**config.mk**
```make
export PLATFORM = ihp-sg13g2
export DESIGN_NAME = reg_file_2r1w_flat
export DESIGN_NICKNAME = d
export VERILOG_FILES = /design/src/rtl/reg_file_2r1w_pkg.sv /design/src/rtl/reg_file_2r1w_if.sv /design/src/rtl/reg_file_2r1w_read_port.sv /design/src/rtl/reg_file_2r1w.sv /design/src/flat_wrapper.sv
export SDC_FILE = /design/constraint.sdc
export NUM_CORES = 1
export LEC_CHECK = 0
export ABC_AREA = 0
export BUFFER_PORTS_ARGS = -buffer_cell sg13g2_buf_1
export CAP_MARGIN = 20
export CORE_ASPECT_RATIO = 1.75
export CORE_UTILIZATION = 44
export DETAILED_ROUTE_END_ITERATION = 12
export GPL_TIMING_DRIVEN = 0
export MAX_ROUTING_LAYER = Metal4
export PLACE_DENSITY_LB_ADDON = 0.2
export SETUP_SLACK_MARGIN = 0.15
export SLEW_MARGIN = 0
export SYNTH_ARGS = -nofsm -noshare
export SYNTH_HDL_FRONTEND = slang
export SYNTH_SLANG_ARGS = --single-unit
```
**constraint.sdc**
```tcl
create_clock -name clk -period 1.1 [get_ports clk]
set_input_delay 0.165 -clock clk [delete_from_list [all_inputs] [get_ports clk]]
set_output_delay 0.165 -clock clk [all_outputs]
set_load 0.01 [all_outputs]
```
**src/rtl/reg_file_2r1w_pkg.sv**
```systemverilog
// Shared definitions for the two-read / one-write register file:
// controller state encoding and the default geometry.
`timescale 1ns/1ps

package reg_file_2r1w_pkg;

    // Default geometry; INDEX_SIZE must equal clog2(NUM_REG).
    localparam int DEFAULT_WORD_SIZE  = 8;
    localparam int DEFAULT_NUM_REG    = 16;
    localparam int DEFAULT_INDEX_SIZE = 4;

    // Controller state: normal operation, or sweeping every register to zero.
    typedef enum logic [0:0] {
        IDLE  = 1'b0,
        CLEAR = 1'b1
    } rf_state_e;

endpackage

```
**src/rtl/reg_file_2r1w_if.sv**
```systemverilog
// Bus bundle between a register-file client (master) and the register
// file itself (slave): one write port, two read ports, clear control.
`timescale 1ns/1ps

interface reg_file_2r1w_if
    import reg_file_2r1w_pkg::*;
#(
    parameter int WORD_SIZE  = DEFAULT_WORD_SIZE,
    parameter int INDEX_SIZE = DEFAULT_INDEX_SIZE
);

    // Write port
    logic                  write_enable;
    logic [INDEX_SIZE-1:0] write_address;
    logic [WORD_SIZE-1:0]  write_data;

    // Read port A
    logic                  rd_en_a;
    logic [INDEX_SIZE-1:0] read_address_a;
    logic [WORD_SIZE-1:0]  read_data_a;
    logic                  rd_valid_a;

    // Read port B
    logic                  rd_en_b;
    logic [INDEX_SIZE-1:0] read_address_b;
    logic [WORD_SIZE-1:0]  read_data_b;
    logic                  rd_valid_b;

    // Clear control
    logic                  clear_req;
    logic                  busy;

    // Register-file side
    modport slave (
        input  write_enable,
        input  write_address,
        input  write_data,
        input  rd_en_a,
        input  read_address_a,
        output read_data_a,
        output rd_valid_a,
        input  rd_en_b,
        input  read_address_b,
        output read_data_b,
        output rd_valid_b,
        input  clear_req,
        output busy
    );

    // Client side
    modport master (
        output write_enable,
        output write_address,
        output write_data,
        output rd_en_a,
        output read_address_a,
        input  read_data_a,
        input  rd_valid_a,
        output rd_en_b,
        output read_address_b,
        input  read_data_b,
        input  rd_valid_b,
        output clear_req,
        input  busy
    );

endinterface

```
**src/rtl/reg_file_2r1w_read_port.sv**
```systemverilog
// One registered read port of the register file. The read result is
// captured on the edge that samples rd_en; a write landing on the same
// register at that same edge is forwarded so the reader sees the new word.
`timescale 1ns/1ps

module rf_read_port
    import reg_file_2r1w_pkg::*;
#(
    parameter int WORD_SIZE  = DEFAULT_WORD_SIZE,
    parameter int NUM_REG    = DEFAULT_NUM_REG,
    parameter int INDEX_SIZE = DEFAULT_INDEX_SIZE
) (
    input  logic                  clk,
    input  logic                  reset_n,
    input  logic                  rd_en,
    input  logic [INDEX_SIZE-1:0] rd_addr,
    input  logic [WORD_SIZE-1:0]  regs [NUM_REG],
    input  logic                  wr_fire,
    input  logic [INDEX_SIZE-1:0] wr_addr,
    input  logic [WORD_SIZE-1:0]  wr_data,
    output logic [WORD_SIZE-1:0]  rd_data,
    output logic                  rd_valid
);

    logic [WORD_SIZE-1:0] data_q, data_d;
    logic                 valid_q, valid_d;
    logic                 bypass;

    // Forward only a write that really commits this edge (wr_fire already
    // excludes writes dropped during a clear sweep).
    assign bypass = wr_fire && (wr_addr == rd_addr);

    // Next read result: new word on a request, otherwise hold the last one.
    always_comb begin
        data_d  = data_q;
        valid_d = 1'b0;
        if (rd_en) begin
            valid_d = 1'b1;
            data_d  = bypass ? wr_data : regs[rd_addr];
        end
    end

    // Output registers, cleared asynchronously.
    always_ff @(posedge clk or negedge reset_n) begin
        if (!reset_n) begin
            data_q  <= '0;
            valid_q <= 1'b0;
        end else begin
            data_q  <= data_d;
            valid_q <= valid_d;
        end
    end

    assign rd_data  = data_q;
    assign rd_valid = valid_q;

endmodule

```
**src/rtl/reg_file_2r1w.sv**
```systemverilog
// Two-read / one-write register file with a sequential clear engine.
// A clear request walks a counter over every register, zeroing one per
// cycle; writes are dropped while the sweep runs, reads keep working.
`timescale 1ns/1ps

module reg_file_2r1w
    import reg_file_2r1w_pkg::*;
#(
    parameter int WORD_SIZE  = DEFAULT_WORD_SIZE,
    parameter int NUM_REG    = DEFAULT_NUM_REG,
    parameter int INDEX_SIZE = DEFAULT_INDEX_SIZE
) (
    input  logic             clk,
    input  logic             reset_n,
    reg_file_2r1w_if.slave   bus
);

    localparam logic [INDEX_SIZE-1:0] LAST_IDX = INDEX_SIZE'(NUM_REG - 1);

    rf_state_e             state_q, state_d;
    logic [INDEX_SIZE-1:0] cnt_q, cnt_d;
    logic [WORD_SIZE-1:0]  regs_q [NUM_REG];
    logic [WORD_SIZE-1:0]  regs_d [NUM_REG];

    logic                  clearing;
    logic                  wr_fire;
    logic [NUM_REG-1:0]    wr_hit;
    logic [NUM_REG-1:0]    clr_hit;

    assign clearing = (state_q == CLEAR);
    // A write commits only while idle; in CLEAR it is silently discarded.
    assign wr_fire  = bus.write_enable && (state_q == IDLE);
    assign bus.busy = clearing;

    // Per-register one-hot decode of the write target and the clear cursor.
    for (genvar gi = 0; gi < NUM_REG; gi++) begin : g_decode
        assign wr_hit[gi]  = wr_fire  && (bus.write_address == INDEX_SIZE'(gi));
        assign clr_hit[gi] = clearing && (cnt_q == INDEX_SIZE'(gi));
    end

    // Controller next state: start a sweep from index 0, leave after the last.
    always_comb begin
        state_d = state_q;
        cnt_d   = cnt_q;
        case (state_q)
            IDLE: begin
                if (bus.clear_req) begin
                    state_d = CLEAR;
                    cnt_d   = '0;
                end
            end
            CLEAR: begin
                cnt_d = cnt_q + INDEX_SIZE'(1);
                if (cnt_q == LAST_IDX) begin
                    state_d = IDLE;
                end
            end
        endcase
    end

    // Controller registers; reset aborts any sweep in progress.
    always_ff @(posedge clk or negedge reset_n) begin
        if (!reset_n) begin
            state_q <= IDLE;
            cnt_q   <= '0;
        end else begin
            state_q <= state_d;
            cnt_q   <= cnt_d;
        end
    end

    // Register next values: the sweep cursor wins, then a committed write.
    always_comb begin
        for (int i = 0; i < NUM_REG; i++) begin
            regs_d[i] = regs_q[i];
            if (clr_hit[i]) begin
                regs_d[i] = '0;
            end else if (wr_hit[i]) begin
                regs_d[i] = bus.write_data;
            end
        end
    end

    // Storage, cleared asynchronously so reset takes effect at once.
    always_ff @(posedge clk or negedge reset_n) begin
        if (!reset_n) begin
            for (int i = 0; i < NUM_REG; i++) begin
                regs_q[i] <= '0;
            end
        end else begin
            for (int i = 0; i < NUM_REG; i++) begin
                regs_q[i] <= regs_d[i];
            end
        end
    end

    rf_read_port #(
        .WORD_SIZE  (WORD_SIZE),
        .NUM_REG    (NUM_REG),
        .INDEX_SIZE (INDEX_SIZE)
    ) u_read_a (
        .clk      (clk),
        .reset_n  (reset_n),
        .rd_en    (bus.rd_en_a),
        .rd_addr  (bus.read_address_a),
        .regs     (regs_q),
        .wr_fire  (wr_fire),
        .wr_addr  (bus.write_address),
        .wr_data  (bus.write_data),
        .rd_data  (bus.read_data_a),
        .rd_valid (bus.rd_valid_a)
    );

    rf_read_port #(
        .WORD_SIZE  (WORD_SIZE),
        .NUM_REG    (NUM_REG),
        .INDEX_SIZE (INDEX_SIZE)
    ) u_read_b (
        .clk      (clk),
        .reset_n  (reset_n),
        .rd_en    (bus.rd_en_b),
        .rd_addr  (bus.read_address_b),
        .regs     (regs_q),
        .wr_fire  (wr_fire),
        .wr_addr  (bus.write_address),
        .wr_data  (bus.write_data),
        .rd_data  (bus.read_data_b),
        .rd_valid (bus.rd_valid_b)
    );

endmodule

```
**src/flat_wrapper.sv**
```systemverilog
// flat-port wrapper written by rule: the top's interface ports become plain ports
module reg_file_2r1w_flat import reg_file_2r1w_pkg::*;
#(
    parameter int WORD_SIZE  = DEFAULT_WORD_SIZE,
    parameter int NUM_REG    = DEFAULT_NUM_REG,
    parameter int INDEX_SIZE = DEFAULT_INDEX_SIZE
)
  (clk, reset_n, bus_write_enable, bus_write_address, bus_write_data, bus_rd_en_a, bus_read_address_a, bus_read_data_a, bus_rd_valid_a, bus_rd_en_b, bus_read_address_b, bus_read_data_b, bus_rd_valid_b, bus_clear_req, bus_busy);
  reg_file_2r1w_if #(.WORD_SIZE(WORD_SIZE), .INDEX_SIZE(INDEX_SIZE)) bus_i ();
  input  logic clk;
  input  logic reset_n;
  input wire logic [$bits(bus_i.write_enable)-1:0] bus_write_enable;
  input wire logic [$bits(bus_i.write_address)-1:0] bus_write_address;
  input wire logic [$bits(bus_i.write_data)-1:0] bus_write_data;
  input wire logic [$bits(bus_i.rd_en_a)-1:0] bus_rd_en_a;
  input wire logic [$bits(bus_i.read_address_a)-1:0] bus_read_address_a;
  output wire logic [$bits(bus_i.read_data_a)-1:0] bus_read_data_a;
  output wire logic [$bits(bus_i.rd_valid_a)-1:0] bus_rd_valid_a;
  input wire logic [$bits(bus_i.rd_en_b)-1:0] bus_rd_en_b;
  input wire logic [$bits(bus_i.read_address_b)-1:0] bus_read_address_b;
  output wire logic [$bits(bus_i.read_data_b)-1:0] bus_read_data_b;
  output wire logic [$bits(bus_i.rd_valid_b)-1:0] bus_rd_valid_b;
  input wire logic [$bits(bus_i.clear_req)-1:0] bus_clear_req;
  output wire logic [$bits(bus_i.busy)-1:0] bus_busy;
  assign bus_i.write_enable = bus_write_enable;
  assign bus_i.write_address = bus_write_address;
  assign bus_i.write_data = bus_write_data;
  assign bus_i.rd_en_a = bus_rd_en_a;
  assign bus_i.read_address_a = bus_read_address_a;
  assign bus_read_data_a = bus_i.read_data_a;
  assign bus_rd_valid_a = bus_i.rd_valid_a;
  assign bus_i.rd_en_b = bus_rd_en_b;
  assign bus_i.read_address_b = bus_read_address_b;
  assign bus_read_data_b = bus_i.read_data_b;
  assign bus_rd_valid_b = bus_i.rd_valid_b;
  assign bus_i.clear_req = bus_clear_req;
  assign bus_busy = bus_i.busy;
  reg_file_2r1w #(.WORD_SIZE(WORD_SIZE), .NUM_REG(NUM_REG), .INDEX_SIZE(INDEX_SIZE)) u_core (.clk(clk), .reset_n(reset_n), .bus(bus_i));
endmodule
```
==> results of run 1 <==
## per-layer routing
metal,wire length [um],share of wire [%]
Metal2,21590,50
Metal3,16400,38
Metal5,0,0
Metal4,5325,12
## registers in the layout, indices dropped and copies added (netlist names)
register,cells
u_core.regs_q,128
u_core.u_read_a.rd_data,8
u_core.u_read_b.rd_data,8
u_core.cnt_q,4
u_core.bus.busy,1
u_core.u_read_a.rd_valid,1
u_core.u_read_b.rd_valid,1
## power by group
group / switching [mW] / internal (mW) / total, mW
clock network: 2.01 / 4.35 / 6.36
registers: 0.708 / 9.34 / 10.1
logic: 1.90 / 2.08 / 3.98
## stage by stage
stage          util, %  setup TNS [ps]  std cells  area (sq um)
2_1_floorplan        -               0        880         16170
3_3_place_gp     45.76         -478010        910         16380
3_5_place_dp     47.32          -63200        987         16940
4_1_cts          54.12           -5330       1086         19380
5_1_grt          54.77          -11460       1093         19610
6_report         54.77           -3435       1093         19610
## worst reg2reg max path: stages, from the launching register on
cell             delay (ps)
sg13g2_dfrbpq_2         200
sg13g2_buf_8             80
sg13g2_buf_16            70
sg13g2_buf_8             60
sg13g2_buf_1             60
sg13g2_nor2b_2          120
sg13g2_nand2b_2          90
sg13g2_o21ai_1          190
sg13g2_buf_8            150
sg13g2_o21ai_1           70
## placed cells by master, fill, tap and decap left out, drive strengths merged
cell type    synthesis  layout
a21o                 1       1
a21oi               10      10
a221oi              16      16
a22oi               32      32
and2                 4       4
buf                 76     272
dfrbpq             151     151
dlygate4sd3          0       8
inv                124     133
mux4                64      64
nand2              156     156
nand2b              10      10
nand3                6       6
nand3b              18      18
nand4               17      17
nor2                19      19
nor2b                9       9
nor3                14      14
nor4                 4       4
o21ai              128     128
or2                 13      13
xor2                 8       8
## what timing repair did
item,4_1_cts,5_1_grt
hold buffers,8,0
setup buffers,32,7
hold endpoints to repair,8,0
setup endpoints to repair,146,158
pin swaps,39,22
gates resized for setup,74,26
## worst max path at each step
| stage | slack (ps) | end | start |
|---|---|---|---|
| 2_1_floorplan | 110 | u_core.regs_q[48] | bus_write_address[2] |
| 3_3_place_gp | -3050 | u_core.regs_q[117] | reset_n |
| 3_5_place_dp | -730 | u_core.u_read_b.rd_data[4] | bus_read_address_b[3] |
| 4_1_cts | -120 | u_core.u_read_a.rd_data[3] | u_core.bus.busy |
| 5_1_grt | -160 | u_core.regs_q[31] | u_core.bus.busy |
| 6_report | -90 | u_core.regs_q[29] | u_core.bus.busy |
## kinds of logic (layout without fill, tap and decap cells)
family	count (synthesis)	count (layout)	synth area share [%]
XOR/XNOR	8	8	0.7290
AO/OA/AOI/OAI	187	187	11.58
multiplexers	64	64	15.31
flip-flops	151	151	46.44
AND/OR/NAND/NOR	270	270	15.12
buffers and inverters	200	413	10.83
## area by class of cell
type                       count  area, sq um
buffer                        76         1390
clock buffer                  50         1511
clock inverter                 9        48.99
fill                        1923        16200
inverter                     124        675.0
multi-input combinational    529         6898
sequential                   151         7399
timing repair buffer         154         1687
==> impl_metrics.py, run 1 <==
metrics = {
    "grt": {
        "use_metal4_pct": 2.732,
        "vias_in_the_first_global_route": 7639,
        "initial_antenna_violation_count": 0,
        "grt_usage_pct": 15.70,
        "globalRoutemetal2Util_pct": 29.44,
        "grt_first_pass_wirelength_mm": 62.26,
        "grt_start_max_net_pins": 17,
        "global_route.usage.metal3_pct": 15.09,
        "grt_most_used_layer": "Metal2",
        "global_route.overflow_total": 0,
    },
    "setup_path": {
        "cp_num_buf_inv": 5,
        "critical_path.max_fanout": 8,
        "required_ps": 1350,
        "r2r-start": "u_core.bus.busy",
        "worstSetupStartpointType": "register",
        "timing.setup.critical_path_class": "reg2reg",
        "cells_along_the_critical_path": "buf_8 > buf_16 > buf_8 > buf_1 > nor2b_2 > nand2b_2 > o21ai_1 > buf_8 > o21ai_1",
        "crit_end_element": "register",
        "timing.reg2reg.setup_slack_ps": -90,
        "data_arrival_critical_path_ps": 1450,
        "kind_of_cell_adding_the_most_delay_to_the_critical_path": "buffers and inverters",
        "r2r_cells": 9,
        "worst_path_max_delay_cell": "sg13g2_dfrbpq_2",
        "crit_path_frequent_cell": "sg13g2_buf_8",
        "worst_path_largest_cell_delay_ps": 200,
        "worstReg2RegEnd": "u_core.regs_q[29]",
        "path_depth": 9,
    },
    "final_layout": {
        "finish.net_count": 1111,
        "area_growth_syn_to_layout_pct": 23.10,
        "layout-drive-gt1-share_pct": 17.20,
        "antennaDiodeCount": 0,
    },
    "die": {
        "floorplan.tapcells": 0,
        "ios": 45,
        "die-height_um": 286.7,
        "floorplan.core_area_sq_mm": 0.03581,
        "die_width_um": 178.8,
        "initial_utilization_pct": 44.49,
        "rows": 66,
        "die_area_sq_mm": 0.05127,
    },
    "run": {
        "drv_cap": 0,
    },
    "worst_hold_path": {
        "whs_path_depth": 3,
        "min_to": "u_core.regs_q[108]",
        "min-delay-start": "bus_write_data[4]",
        "worstHoldPathType": "in2reg",
    },
    "route": {
        "drc": 0,
        "drt_wl_total_mm": 43.31,
        "vias": 7875,
        "ant_nets": 0,
        "initialDrtViolationCount": 763,
        "detail_route.vias_per_cell": 7.205,
        "dr.pass1.iters": 5,
        "drt-wirelength-per-cell_um": 39.62,
    },
    "clocking": {
        "ctsHtreeMaxLevel": 5,
        "tritoncts": "done",
        "clockBufferDepth": 3,
        "worst_setup_hold_path_clk_slew_ps": 30,
        "clk_latency_ps": 380,
        "clkSinkCount": 151,
        "cts_buffers": 49,
        "root_driver": "sg13g2_buf_8",
    },
    "placed_design": {
        "dpl.hpwl_mm": 33.54,
        "gp_congestion": 0.5941,
        "preCtsSetupSlack_ps": -725.2,
        "io_buffer_count": 30,
    },
    "yosys": {
        "yosysMostFrequentCell": "sg13g2_nand2_1",
        "postSynthAreaPerCell_sq_um": 18.10,
        "netlist_instances": 880,
        "top_cell_types_by_occurrence_after_synthesis": "sg13g2_nand2_1, sg13g2_dfrbpq_1, sg13g2_o21ai_1",
        "synth.cell_area_sq_mm": 0.01593,
        "synth_cell_types": 28,
        "net_count_synth": 906,
        "yosysTopAreaCellShare_pct": 46.44,
        "netlist_top_cells_area": "sg13g2_dfrbpq_1, sg13g2_mux4_1, sg13g2_o21ai_1",
        "ys_seq_elements": 151,
        "most_area_hungry_cell_type_in_the_yosys_netlist": "sg13g2_dfrbpq_1",
        "ys_warn_count": 1,
        "top_ff_cell_synth": "sg13g2_dfrbpq_1",
        "seq_area_frac_synth_pct": 46.44,
    },
    "pwr": {
        "fin_total_pwr_mw": 20.40,
        "leakage_power_figure_nw": 1159,
        "ir_worst_vdd_v": 0.02756,
        "p_per_area_mw_per_mm2": 1040,
    },
    "run_status": {
        "outcome": "complete, but fails checks",
        "violations_in_the_final_reports": "fanout limit, setup timing",
    },
    "timing": {
        "slew_headroom_pct": 81.62,
        "time_the_worst_path_needs_with_i_o_delays_and_setup_ps": 1195,
        "final_min_period_over_clock_period_pct": 108.6,
        "hold_slack_ps": 40.22,
        "setup_repair_after_global_routing_missed_its_margin": "true",
        "timing_hold_violations_final": 0,
        "max_freq_mhz": 836.9,
        "setup_viol_count_final": 109,
        "worst_slack_ps": -94.88,
        "worst_clock_skew_ps": 11.16,
        "worst-slew-pin-transition_ps": 460.8,
        "drv_fanout": 1,
        "final_max_slew_viol_count": 0,
    },
}
Note: power is estimated with default switching activity, not from simulation.
==> run 2: changes to the inputs <==
--- a/config.mk
+++ b/config.mk
@@ -13,8 +13,8 @@
 export DETAILED_ROUTE_END_ITERATION = 12
 export GPL_TIMING_DRIVEN = 0
 export MAX_ROUTING_LAYER = Metal4
-export PLACE_DENSITY_LB_ADDON = 0.2
-export SETUP_SLACK_MARGIN = 0.15
+export PLACE_DENSITY = 0.6
+export SETUP_SLACK_MARGIN = 0.4
 export SLEW_MARGIN = 0
 export SYNTH_ARGS = -nofsm -noshare
 export SYNTH_HDL_FRONTEND = slang
==> impl_metrics.py, run 2 (synthesis results as in run 1) <==
metrics = {
    "run_status": {
        "outcome": "complete, but fails checks",
        "violations_in_the_final_reports": "fanout limit, setup timing",
    },
    "route": {
        "drt_wl_total_mm": 46.73,
        "metal4WireLength_mm": 7.105,
        "route.top_layer_used": "Metal4",
        "drt-metal2-wl_mm": 22.28,
        "dr.pass1.iters": 5,
        "initialDrtViolationCount": 748,
        "metal3_length_mm": 17.34,
        "detail_route.vias_per_cell": 7.299,
        "vias": 8109,
        "ant_nets": 0,
        "drc": 0,
        "drt-wirelength-per-cell_um": 42.06,
    },
    "setup_path": {
        "critical_path.max_fanout": 8,
        "data_arrival_critical_path_ps": 1430,
        "worst_path_max_delay_cell": "sg13g2_dfrbpq_2",
        "timing.reg2reg.setup_slack_ps": -100,
        "worstSetupStartpointType": "register",
        "worst_path_largest_cell_delay_ps": 200,
        "worstReg2RegEnd": "u_core.regs_q[66]",
        "cells_along_the_critical_path": "buf_8 > buf_16 > buf_16 > buf_1 > nand3_1 > buf_2 > or2_1 > nand2b_1 > buf_8 > o21ai_1",
        "cp_num_buf_inv": 6,
        "crit_end_element": "register",
        "kind_of_cell_adding_the_most_delay_to_the_critical_path": "buffers and inverters",
        "timing.setup.critical_path_class": "reg2reg",
        "required_ps": 1330,
        "r2r-start": "u_core.bus.busy",
        "r2r_cells": 10,
    },
    "placed_design": {
        "gp_congestion": 0.5963,
        "io_buffer_count": 30,
        "dpl.cell_count": 988,
        "dpl.hpwl_mm": 34.83,
        "preCtsSetupSlack_ps": -949.8,
    },
    "die": {
        "floorplan.tapcells": 0,
        "rows": 66,
        "initial_utilization_pct": 44.49,
        "ios": 45,
        "die-height_um": 286.7,
        "floorplan.core_area_sq_mm": 0.03581,
        "die_area_sq_mm": 0.05127,
        "die_width_um": 178.8,
    },
    "clocking": {
        "root_driver": "sg13g2_buf_8",
        "clockBufferDepth": 3,
        "cts_buffers": 49,
        "clkSinkCount": 151,
        "tritoncts": "done",
        "worst_setup_hold_path_clk_slew_ps": 30,
        "clk_latency_ps": 370,
        "ctsHtreeMaxLevel": 5,
    },
    "grt": {
        "global_route.overflow_total": 0,
        "initial_antenna_violation_count": 0,
        "grt_first_pass_wirelength_mm": 65.46,
        "grt_usage_pct": 16.80,
        "grt_start_max_net_pins": 17,
        "vias_in_the_first_global_route": 7647,
    },
    "pwr": {
        "power_report.internal_total_mw": 15.85,
        "power.sequential.fraction_pct": 48.7,
        "p_per_area_mw_per_mm2": 1033,
        "ir_worst_vdd_v": 0.01133,
        "switching_share_pct": 22.91,
        "switching_power_mw": 4.712,
        "power_frac_clock_pct": 30.9,
        "p_comb_share_pct": 20.3,
        "leakage_power_figure_nw": 1150,
    },
    "timing": {
        "timing_hold_violations_final": 0,
        "slew_headroom_pct": 82.83,
        "worst-slew-pin-transition_ps": 430.6,
        "worst_slack_ps": -98.35,
        "final_max_slew_viol_count": 0,
        "setup_viol_count_final": 144,
        "final_min_period_over_clock_period_pct": 108.9,
        "max_freq_mhz": 834.5,
        "drv_fanout": 1,
        "worst_clock_skew_ps": 6.570,
        "time_the_worst_path_needs_with_i_o_delays_and_setup_ps": 1198,
        "setup_repair_after_global_routing_missed_its_margin": "true",
    },
    "worst_hold_path": {
        "min_to": "u_core.regs_q[120]",
        "whs_path_depth": 3,
        "worstHoldPathType": "in2reg",
        "min-delay-start": "bus_write_data[0]",
    },
    "final_layout": {
        "largest_register_ffs": 128,
        "layout-drive-gt1-share_pct": 19.44,
        "finish.net_count": 1129,
        "top_reg_by_flops": "u_core.regs_q",
        "mostFrequentLayoutCells": "sg13g2_nand2_1, sg13g2_dfrbpq_1, sg13g2_inv_1, sg13g2_o21ai_1, sg13g2_buf_1",
        "final_common_cell": "sg13g2_nand2_1",
        "stdcell_count": 1111,
        "antennaDiodeCount": 0,
        "area_growth_syn_to_layout_pct": 25.00,
    },
    "run": {
        "drv_cap": 0,
    },
}
## run 2: through the flow
stage                     area (sq um)  setup TNS [ps]  utilization [%]  hold WS [ps]  power (mW)
final                            19910           -6091            55.61         17.73       20.57
after global routing             19910          -12790            55.61         7.763       21.21
after CTS                        19640           -5511            54.84        0.8610       20.33
after detailed placement         17070          -74570            47.68         259.3       13.65
after global placement           16510         -471200            46.10         264.1       13.59
after floorplan                  16290               0                -         197.2       12.33
## run 2: worst min-delay path, cell delays in order
cell            delay [ps]
sg13g2_buf_1           100
sg13g2_nand2_1          50
sg13g2_o21ai_1          40
## run 2: power by group through the flow
stage	Combinational, mW	Sequential [mW]	Clock [mW]
CTS	4.00	10.0	6.33
floorplan	2.49	9.84	0
global placement	3.45	10.1	0
finish	4.18	10.0	6.36
detailed placement	3.58	10.1	0
global route	4.46	10.1	6.62
## run 2: worst max path at each step
stage	depth (start not counted)	endpoint	startpoint
final	10	u_core.regs_q[66]	u_core.bus.busy
after global routing	10	u_core.regs_q[76]	u_core.bus.busy
after CTS	8	u_core.u_read_a.rd_data[5]	u_core.bus.busy
after detailed placement	9	u_core.u_read_b.rd_data[2]	bus_read_address_b[3]
after global placement	1	u_core.regs_q[66]	reset_n
after floorplan	7	u_core.regs_q[40]	bus_write_address[2]
## run 2: repair_timing
action,CTS,global route
setup buffers,40,17
gates resized for setup,109,14
endpoints found under the setup margin,267,176
pin swaps,42,23
hold buffers,7,0
endpoints found under the hold margin,7,0
## run 2: layer usage
layer	vias up	GRT usage, %
Metal5	-	-
Metal4	0	3.264
Metal3	566	15.60
Metal2	3860	31.84
Metal1	3683	-
## run 2: final cells by class
class / instances / area (sq um)
multi-input cells: 529 / 6895
repair buffers: 172 / 1934
plain buffers: 76 / 1450
flip-flops and latches: 151 / 7399
clock buffers: 50 / 1511
inverters: 124 / 675.0
clock inverters: 9 / 48.99
fillers: 1894 / 15890
